$ cat src/rtl/uart_rx_if.sv
// Byte output port of the UART receiver: valid/ready handshake carrying one received word.
//   data   received word, stable while valid=1 and ready=0
//   valid  word available (producer -> consumer)
//   ready  consumer accepts the word when valid&ready at a rising clk edge
// master = receiver side, slave = consumer side.
interface uart_rx_if #(
    parameter int unsigned DATA_BITS = 8
) ();
    logic [DATA_BITS-1:0] data;
    logic                 valid;
    logic                 ready;

    modport master (
        output data,
        output valid,
        input  ready
    );

    modport slave (
        input  data,
        input  valid,
        output ready
    );
endinterface

$ cat src/rtl/uart_rx.sv
// UART receiver: oversamples an asynchronous idle-high rx line and frames start bit,
// DATA_BITS data bits LSB first and one stop bit; received words leave on a valid/ready port.
//   clk        system clock, all state on rising edge
//   rst        asynchronous active-low reset
//   rx         serial line, idle high, asynchronous to clk
//   port       uart_rx_if master: data/valid out, ready in
//   frame_err  one-cycle pulse when the stop bit is sampled low
//   overrun    one-cycle pulse when a word completes while the previous one is still held
//   busy       high whenever the receiver is not idle
module uart_rx #(
    parameter int unsigned CLKS_PER_BIT = 4,
    parameter int unsigned DATA_BITS    = 8,
    parameter int unsigned CNT_W        = 3
) (
    input  logic      clk,
    input  logic      rst,
    input  logic      rx,
    uart_rx_if.master port,
    output logic      frame_err,
    output logic      overrun,
    output logic      busy
);

    localparam int unsigned H     = CLKS_PER_BIT / 2;
    localparam int unsigned IDX_W = $clog2(DATA_BITS + 1);

    // Elaboration-time parameter sanity
    if ((CLKS_PER_BIT < 4) || ((CLKS_PER_BIT % 2) != 0)) begin : g_bad_cpb
        $error("uart_rx: CLKS_PER_BIT must be even and >= 4");
    end
    if ((DATA_BITS < 5) || (DATA_BITS > 8)) begin : g_bad_db
        $error("uart_rx: DATA_BITS must be 5..8");
    end
    if ((2 ** CNT_W) <= (CLKS_PER_BIT - 1)) begin : g_bad_cnt
        $error("uart_rx: CNT_W too narrow for CLKS_PER_BIT");
    end

    typedef enum logic [2:0] {
        S_IDLE,
        S_START,
        S_DATA,
        S_STOP,
        S_BREAK
    } state_t;

    state_t               state, state_nxt;
    logic [CNT_W-1:0]     cnt, cnt_nxt;
    logic [IDX_W-1:0]     bit_idx, bit_idx_nxt;
    logic [DATA_BITS-1:0] shift, shift_nxt;
    logic                 rx_m, rx_s;
    logic                 deliver_c;
    logic                 ferr_c;

    // Two-flop synchronizer; resets to the idle line level so reset never looks like a start bit
    always_ff @(posedge clk or negedge rst) begin
        if (!rst) begin
            rx_m <= 1'b1;
            rx_s <= 1'b1;
        end else begin
            rx_m <= rx;
            rx_s <= rx_m;
        end
    end

    // FSM and datapath state
    always_ff @(posedge clk or negedge rst) begin
        if (!rst) begin
            state   <= S_IDLE;
            cnt     <= '0;
            bit_idx <= '0;
            shift   <= '0;
        end else begin
            state   <= state_nxt;
            cnt     <= cnt_nxt;
            bit_idx <= bit_idx_nxt;
            shift   <= shift_nxt;
        end
    end

    // Next-state: start is checked at mid-bit (H-1), then every bit is sampled one full
    // period later, which lands each sample in the middle of its bit.
    always_comb begin
        state_nxt   = state;
        cnt_nxt     = cnt;
        bit_idx_nxt = bit_idx;
        shift_nxt   = shift;
        deliver_c   = 1'b0;
        ferr_c      = 1'b0;

        case (state)
            S_IDLE: begin
                if (!rx_s) begin
                    state_nxt = S_START;
                    cnt_nxt   = '0;
                end
            end

            S_START: begin
                if (cnt == CNT_W'(H - 1)) begin
                    cnt_nxt = '0;
                    if (!rx_s) begin
                        state_nxt   = S_DATA;
                        bit_idx_nxt = '0;
                    end else begin
                        // Line went back high before mid-bit: glitch, not a frame
                        state_nxt = S_IDLE;
                    end
                end else begin
                    cnt_nxt = cnt + CNT_W'(1);
                end
            end

            S_DATA: begin
                if (cnt == CNT_W'(CLKS_PER_BIT - 1)) begin
                    cnt_nxt     = '0;
                    shift_nxt   = {rx_s, shift[DATA_BITS-1:1]};
                    bit_idx_nxt = bit_idx + IDX_W'(1);
                    if (bit_idx == IDX_W'(DATA_BITS - 1)) begin
                        state_nxt = S_STOP;
                    end
                end else begin
                    cnt_nxt = cnt + CNT_W'(1);
                end
            end

            S_STOP: begin
                if (cnt == CNT_W'(CLKS_PER_BIT - 1)) begin
                    cnt_nxt = '0;
                    if (rx_s) begin
                        deliver_c = 1'b1;
                        state_nxt = S_IDLE;
                    end else begin
                        ferr_c    = 1'b1;
                        state_nxt = S_BREAK;
                    end
                end else begin
                    cnt_nxt = cnt + CNT_W'(1);
                end
            end

            S_BREAK: begin
                // Hold here while the line stays low so a long break reports once
                if (rx_s) begin
                    state_nxt = S_IDLE;
                end
            end

            default: begin
                state_nxt = S_IDLE;
                cnt_nxt   = '0;
            end
        endcase
    end

    // Output port: a new word may replace the held one only in the cycle it is being accepted
    always_ff @(posedge clk or negedge rst) begin
        if (!rst) begin
            port.data  <= '0;
            port.valid <= 1'b0;
            frame_err  <= 1'b0;
            overrun    <= 1'b0;
            busy       <= 1'b0;
        end else begin
            frame_err <= ferr_c;
            overrun   <= 1'b0;
            busy      <= (state_nxt != S_IDLE);
            if (deliver_c) begin
                if (!port.valid || port.ready) begin
                    port.data  <= shift;
                    port.valid <= 1'b1;
                end else begin
                    overrun <= 1'b1;
                end
            end else if (port.valid && port.ready) begin
                port.valid <= 1'b0;
            end
        end
    end

endmodule

$ cat src/flat_wrapper.sv
// flat-port wrapper written by rule: the top's interface ports become plain ports
module uart_rx_flat 
#(
    parameter int unsigned CLKS_PER_BIT = 4,
    parameter int unsigned DATA_BITS    = 8,
    parameter int unsigned CNT_W        = 3
)
  (clk, rst, rx, frame_err, overrun, busy, port_data, port_valid, port_ready);
  uart_rx_if #(.DATA_BITS(DATA_BITS)) port_i ();
  input  logic clk;
  input  logic rst;
  input  logic rx;
  output logic frame_err;
  output logic overrun;
  output logic busy;
  output wire logic [$bits(port_i.data)-1:0] port_data;
  output wire logic [$bits(port_i.valid)-1:0] port_valid;
  input wire logic [$bits(port_i.ready)-1:0] port_ready;
  assign port_data = port_i.data;
  assign port_valid = port_i.valid;
  assign port_i.ready = port_ready;
  uart_rx #(.CLKS_PER_BIT(CLKS_PER_BIT), .DATA_BITS(DATA_BITS), .CNT_W(CNT_W)) u_core (.clk(clk), .rst(rst), .rx(rx), .port(port_i), .frame_err(frame_err), .overrun(overrun), .busy(busy));
endmodule
$ cat config.mk
export PLATFORM = ihp-sg13g2
export DESIGN_NAME = uart_rx_flat
export DESIGN_NICKNAME = d
export VERILOG_FILES = /design/src/rtl/uart_rx_if.sv /design/src/rtl/uart_rx.sv /design/src/flat_wrapper.sv
export SDC_FILE = /design/constraint.sdc
export NUM_CORES = 1
export LEC_CHECK = 0
export BUFFER_PORTS_ARGS = -buffer_cell sg13g2_buf_2
export CAP_MARGIN = 20
export CORE_AREA = 20 20 92 95
export CTS_BUF_LIST = sg13g2_buf_4
export CTS_CLUSTER_SIZE = 5
export DETAILED_ROUTE_END_ITERATION = 8
export DIE_AREA = 0 0 112 115
export PLACE_DENSITY = 0.77
export RECOVER_POWER = 50
export SLEW_MARGIN = 5
export SYNTH_ARGS = -nofsm -noshare
export SYNTH_HDL_FRONTEND = slang
export SYNTH_SLANG_ARGS = --single-unit
$ cat constraint.sdc
create_clock -name clk -period 1.04 [get_ports clk]
set_input_delay 0.156 -clock clk [delete_from_list [all_inputs] [get_ports clk]]
set_output_delay 0.156 -clock clk [all_outputs]
set_load 0.03 [all_outputs]
==> results of run 1 <==
-- cells in the mapped netlist, drive strengths merged --
master  instances
buf             5
nand2           8
a21o            5
mux2           15
inv             7
a21oi           2
dfrbpq         32
nor2            6
nand4           5
and2            4
and3            1
or2             1
a22oi           3
nand2b          5
nand3           2
nand3b          1
nor3            3
nor2b           3
or4             1
or3             3
o21ai          12
-- final timing paths --
kind                                            from                         endpoint  slack, ns  depth (start not counted)
max                        u_core.cnt[2]$_DFFE_PN0P_  u_core.port.data[0]$_DFFE_PN0P_       0.04                          5
min                                               rx            u_core.rx_m$_DFF_PN1_       0.04                          2
max reg2reg                u_core.cnt[2]$_DFFE_PN0P_  u_core.port.data[0]$_DFFE_PN0P_       0.04                          5
min reg2reg                    u_core.rx_m$_DFF_PN1_            u_core.rx_s$_DFF_PN1_       0.20                          0
max in group asynchronous                        rst    u_core.bit_idx[2]$_DFFE_PN0P_       0.52                          2
min in group asynchronous                        rst        u_core.state[2]$_DFF_PN0_       0.22                          1
-- power by group through the flow --
stage | Combinational [mW] | Clock, mW | Sequential [mW]
floorplan | 0.620 | 0 | 2.19
global placement | 0.742 | 0 | 2.14
detailed placement | 0.783 | 0 | 2.15
CTS | 0.787 | 0.595 | 2.14
global route | 0.868 | 0.637 | 2.16
finish | 0.794 | 0.577 | 2.14
-- stage by stage --
step                      instances  setup TNS [ns]  setup WS, ns  instance area (um2)
after floorplan                 124               0       0.05142                 2635
after global placement          149               0       0.06931                 2767
after detailed placement        149               0       0.02649                 2767
after CTS                       158               0      0.009188                 2898
after global routing            158        -0.07102      -0.01926                 2901
final                           158               0       0.04490                 2901
-- cell usage in the layout, fill, tap and decap left out, types with 2 or more instances in the layout --
| cell | Yosys | final |
|---|---|---|
| sg13g2_a22oi_1 | 3 | 3 |
| sg13g2_and2_1 | 4 | 4 |
| sg13g2_o21ai_1 | 12 | 12 |
| sg13g2_mux2_1 | 15 | 15 |
| sg13g2_or3_2 | 2 | 2 |
| sg13g2_buf_2 | 0 | 11 |
| sg13g2_a21o_1 | 5 | 5 |
| sg13g2_nor2b_1 | 3 | 2 |
| sg13g2_inv_1 | 7 | 7 |
| sg13g2_buf_1 | 0 | 17 |
| sg13g2_nand2_1 | 7 | 7 |
| sg13g2_buf_4 | 2 | 11 |
| sg13g2_a21oi_1 | 2 | 2 |
| sg13g2_nor3_1 | 3 | 3 |
| sg13g2_nor2_1 | 6 | 6 |
| sg13g2_nand3_1 | 2 | 2 |
| sg13g2_nand4_1 | 5 | 5 |
| sg13g2_nand2b_1 | 4 | 4 |
| sg13g2_dfrbpq_1 | 32 | 31 |
-- metal layers --
| metal | routed length, um | vias up | GRT usage (%) |
|---|---|---|---|
| Metal2 | 2078 | 457 | 12.17 |
| Metal4 | 173 | 0 | 0 |
| Metal1 | - | 530 | - |
| Metal5 | 0 | - | 0 |
| Metal3 | 1597 | 43 | 6.398 |
-- worst max-delay path, cell delays in order (launching register included) --
cell and delay [ns]:
sg13g2_dfrbpq_1 0.17, sg13g2_nand2b_2 0.12, sg13g2_or3_2 0.19, sg13g2_nand3b_1 0.13, sg13g2_buf_4 0.13, sg13g2_mux2_1 0.13
-- state kept, by name, indices dropped and copies added (netlist names) --
name	count
u_core.port.data	8
u_core.overrun	1
u_core.cnt	3
u_core.bit_idx	4
u_core.frame_err	1
u_core.busy	1
u_core.shift	8
u_core.rx_s	1
u_core.port.valid	1
u_core.state	3
u_core.rx_m	1
-- cell type report --
class                      count  share of cell area [%]
sequential                    32                   54.10
timing repair buffer          30                   8.693
multi-input combinational     80                   31.39
clock buffer                   9                   4.503
inverter                       7                   1.313
-- cell families (layout without fill, tap and decap cells) --
logic type,Yosys count,count (layout)
muxes,15,15
AOI/OAI and AO/OA,22,22
buffers and inverters,12,46
DFF,32,32
and+or+nand+nor,43,43
-- what timing repair did --
item,in CTS,in global routing
hold buffers,0,0
gates resized for setup,0,3
endpoints found under the setup margin,0,9
==> summary.md, run 1 <==
## Run status
- finished, final reports clean — status

## Critical path
- register to register — critical path type
- register — crit end category
- 1.09 ns — arrival time at the worst endpoint
- 1.14 ns — Crit path required time
- register — launching element type of the critical path
- 8 — Critical Path Fanout Max

## Die
- 112 um — Die Span X
- 0 — well tap count
- 12880 um2 — area of the die
- 51.29% — effective utilization at floorplan
- 16 — IO Count
- 5137 um2 — area inside the core boundary
- 115 um — height of the die
- 19 — number of rows in the core area

## STA
- 0 — Fin. Hold Viols
- 0.04423 ns — worst hold slack
- 90.96% — normalized max-slew margin
- 0.001875 ns — final clock skew
- 0 — number of slew-limit violations in the final report
- 0 — final setup violation count
- 0.2267 ns — measured slew at the worst slew-check pin
- 0 — number of max-fanout violations in the final report
- 1005 MHz — Max Fclk
- 0.9951 ns — Min Clock Period, post-route
- 95.68% — share of the clock period used by the worst path

## Yosys
- 59.51% — area share of the leading cell type in the synthesized netlist
- 21.25 um2 — Post-Syn Area per Cell
- sg13g2_dfrbpq_1 — leading area contributor after synthesis
- simple AND/OR/NAND/NOR gates — dominant combinational cell family by area after synthesis
- 8.467% — area fraction in compound gates after synthesis
- 15.63% — synthesized-area fraction occupied by and/or/nand/nor cells
- 10.33% — multiplexer fraction of the synthesized cell area
- 128 — total nets after synthesis
- 124 — Mapped Cells
- sg13g2_dfrbpq_1, sg13g2_mux2_1, sg13g2_o21ai_1, sg13g2_a21o_1, sg13g2_nand4_1 — Area contributors post-synth
- 0% — post-synthesis share of cell area spent on xor and xnor gates
- 26 — distinct cell type count after synthesis
- 59.51% — register area share after synthesis
- 1 — Yosys Warn Count
- 32 — total of flip-flops plus latches after synthesis
- 2635 um2 — synthesized area

## Final layout
- 56.48% — utilization after layout
- 264 — fill cell count
- 0 — final antenna diode count
- 18.35% — fraction of final layout cells sized beyond drive strength 1
- 164 — final net count
- 910.8 um2 — footprint of the multi-input gates
- 1569 um2 — area occupied by registers
- 10.12% — Layout area overhead

## Clock tree
- 0.22 ns — clock latency of the later-clocked register in the worst-skew pair
- sg13g2_buf_4 — cell at the root of the clock tree
- 32 — clock sink total
- built — CTS tree
- 0 — number of post-CTS setup repair buffers
- 3 — H-tree levels
- 2 — maximum number of buffers from clock root to sink
- 0.04 ns — clock edge transition at the registers on the reported setup and hold paths
- 9 — number of buffers added by the clock tree synthesis step

## Power
- 23.37% — Net Sw Frac
- 4786 uV — maximum ir drop on the vdd rail
- 2.687 mW — internal power
- 60.9% — Flop pwr share
- 16.5% — fraction of power consumed by the clock network
- 22.6% — Comb power frac
- 1209 nW/um2 — pwr dens
- 819.5 uW — NetSw
- 3.507 mW — Power, Total
- 157.3 nW — leakage power

## Global routing
- 5968 um — wire length of the first global-routing pass
- 0 — residual overflow from global routing
- 0 — number of antenna violations at the first check in global routing
- 4.422% — GR Util All Layers
- 9 — maximum number of pins on one net before global-route repair
- 1024 — via count of the first global-routing pass

## Job
- 0 — total of max-cap violations

## Routing
- 3849 um — DRT Wirelength
- 0 — Post-route DRC
- 1030 — number of vias in the routed layout
- 6.519 — routed via count divided by cell count
- 4 — drt pass-1 iters
- 0 — post-route ant nets
- 24.36 um — wire length per cell
- 68 — initial drt markers

## Place
- 0.4707 — final weighted congestion of routability-driven global placement
- 15 — count of port buffers added during placement
- 2985 um — final HPWL from detailed placement

## Min path
- input port to register — Tightest Hold Check Type

No activity file was read; power rests on OpenSTA's default activity.
==> run 2: changes to the inputs <==
- HOLD_SLACK_MARGIN: default -> 0.05
- PLACE_DENSITY: 0.77 -> default
- PLACE_DENSITY_LB_ADDON: default -> 0.25
==> summary.md, run 2 (synthesis gave the netlist of run 1 again) <==
## Clock tree
- 2 — maximum number of buffers from clock root to sink
- 9 — number of buffers added by the clock tree synthesis step
- 3 — H-tree levels
- built — CTS tree
- 0 — number of post-CTS setup repair buffers
- 0.04 ns — clock edge transition at the registers on the reported setup and hold paths
- 32 — clock sink total
- sg13g2_buf_4 — cell at the root of the clock tree
- 0.21 ns — clock latency of the later-clocked register in the worst-skew pair

## Final layout
- 2945 um2 — final design area excluding fillers
- 20.37% — fraction of final layout cells sized beyond drive strength 1
- sg13g2_dfrbpq_1 — most common cell after layout, fill and taps aside
- 279 — fill cell count
- 0 — final antenna diode count
- u_core.port.data (8), u_core.shift (8), u_core.bit_idx (4) — registers with the most flip-flops
- sg13g2_dfrbpq_1, sg13g2_buf_1, sg13g2_mux2_1, sg13g2_buf_2, sg13g2_o21ai_1 — most used cells in the layout excluding fill and tap cells
- 168 — final net count
- 11.78% — Layout area overhead

## STA
- 0 — final setup violation count
- 0.1579 ns — worst hold slack
- 0.003047 ns — final clock skew
- 0 — Fin. Hold Viols
- 0 — number of slew-limit violations in the final report
- true — RSZ-0062 raised after global routing
- 0.03884 ns — least setup slack across all paths after layout
- 91.16% — normalized max-slew margin
- 998.8 MHz — Max Fclk
- 96.27% — share of the clock period used by the worst path
- 1.001 ns — Min Clock Period, post-route
- 0 — number of max-fanout violations in the final report
- 0.2218 ns — measured slew at the worst slew-check pin

## Die
- 112 um — Die Span X
- 16 — IO Count
- 115 um — height of the die
- 0 — well tap count
- 51.29% — effective utilization at floorplan
- 19 — number of rows in the core area
- 5137 um2 — area inside the core boundary
- 12880 um2 — area of the die

## Critical path
- 1.09 ns — arrival time at the worst endpoint
- nand2b_1 > or4_2 > buf_4 > mux2_1 — cells along the critical path
- 1.13 ns — Crit path required time
- register — crit end category
- register to register — critical path type
- sg13g2_or4_2 — standard cell with the maximum stage delay on the critical path
- register — launching element type of the critical path
- 0.30 ns — Slowest Stage Delay on Critical Path
- 8 — Critical Path Fanout Max
- simple AND/OR/NAND/NOR gates — kind of cell adding the most delay to the critical path
- 1 — buffer and inverter count on the worst path

## Place
- 2794 um2 — Placed Instance Area
- 15 — count of port buffers added during placement
- 0.4995 — final weighted congestion of routability-driven global placement
- 0.03665 ns — Worst Setup Slack post-DPL
- 2958 um — final HPWL from detailed placement

## Global routing
- 9 — maximum number of pins on one net before global-route repair
- 0 — number of antenna violations at the first check in global routing
- 0 — residual overflow from global routing
- 4.488% — GR Util All Layers
- 6120 um — wire length of the first global-routing pass
- 1015 — via count of the first global-routing pass

## Power
- 8266 uV — maximum ir drop on the vdd rail
- 153.1 nW — leakage power
- 1197 nW/um2 — pwr dens
- 3.525 mW — Power, Total

## Routing
- 0 — Post-route DRC
- 1038 — number of vias in the routed layout
- 6.407 — routed via count divided by cell count
- 4 — drt pass-1 iters
- 3919 um — DRT Wirelength
- 24.19 um — wire length per cell
- 68 — initial drt markers
- 0 — post-route ant nets

## Min path
- input port to register — Tightest Hold Check Type

## Run status
- finished, final reports clean — status

## Job
- 0 — total of max-cap violations

## run 2: worst min-delay path, delay by kind of cell
kind	cells	cell delay, ns
and+or+nand+nor	2	0.12
buffers and inverters	1	0.05
## run 2: final timing paths
kind                                                 from                             to  slack [ns]  cells after the start
worst max-delay path            u_core.state[1]$_DFF_PN0_    u_core.shift[6]$_DFFE_PN0P_        0.04                      4
worst min-delay path                           port_ready       u_core.overrun$_DFF_PN0_        0.16                      3
worst max register to register  u_core.state[1]$_DFF_PN0_    u_core.shift[6]$_DFFE_PN0P_        0.04                      4
worst min register to register      u_core.rx_m$_DFF_PN1_          u_core.rx_s$_DFF_PN1_        0.20                      0
max in group asynchronous                             rst  u_core.bit_idx[1]$_DFFE_PN0P_        0.50                      2
min in group asynchronous                             rst    u_core.shift[5]$_DFFE_PN0P_        0.27                      1
## run 2: per-layer routing
layer	GRT usage, %	wire, um	part of all wire, %	vias to the layer above
Metal1	-	-	-	535
Metal4	0	103	2.6	0
Metal5	0	0	0	-
Metal2	11.51	2066	53	475
Metal3	7.103	1749	45	28
## run 2: power by group
| part | switching, mW | internal (mW) |
|---|---|---|
| registers | 0.136 | 2.03 |
| clock network | 0.267 | 0.316 |
| logic | 0.424 | 0.356 |
| total | 0.828 | 2.70 |
## run 2: layout make-up
type	instances	area [um2]	area share, %
clock buffers	9	130.6	4.436
inverters	7	38.10	1.294
flip-flops and latches	32	1571	53.36
multi-input cells	80	907.2	30.81
repair buffers	34	297.6	10.10
## run 2: metrics by stage
stage / setup TNS (ns) / util (%) / std cells
4_1_cts: 0 / 57.26 / 162
3_3_place_gp: 0 / 54.40 / 152
5_1_grt: -0.005332 / 57.33 / 162
3_5_place_dp: 0 / 54.40 / 152
6_report: 0 / 57.33 / 162
2_1_floorplan: 0 / - / 124
## run 2: what timing repair did
item,CTS,global route
hold buffers,1,0
resized for setup,0,3
setup endpoints to repair,0,12
endpoints found under the hold margin,1,0
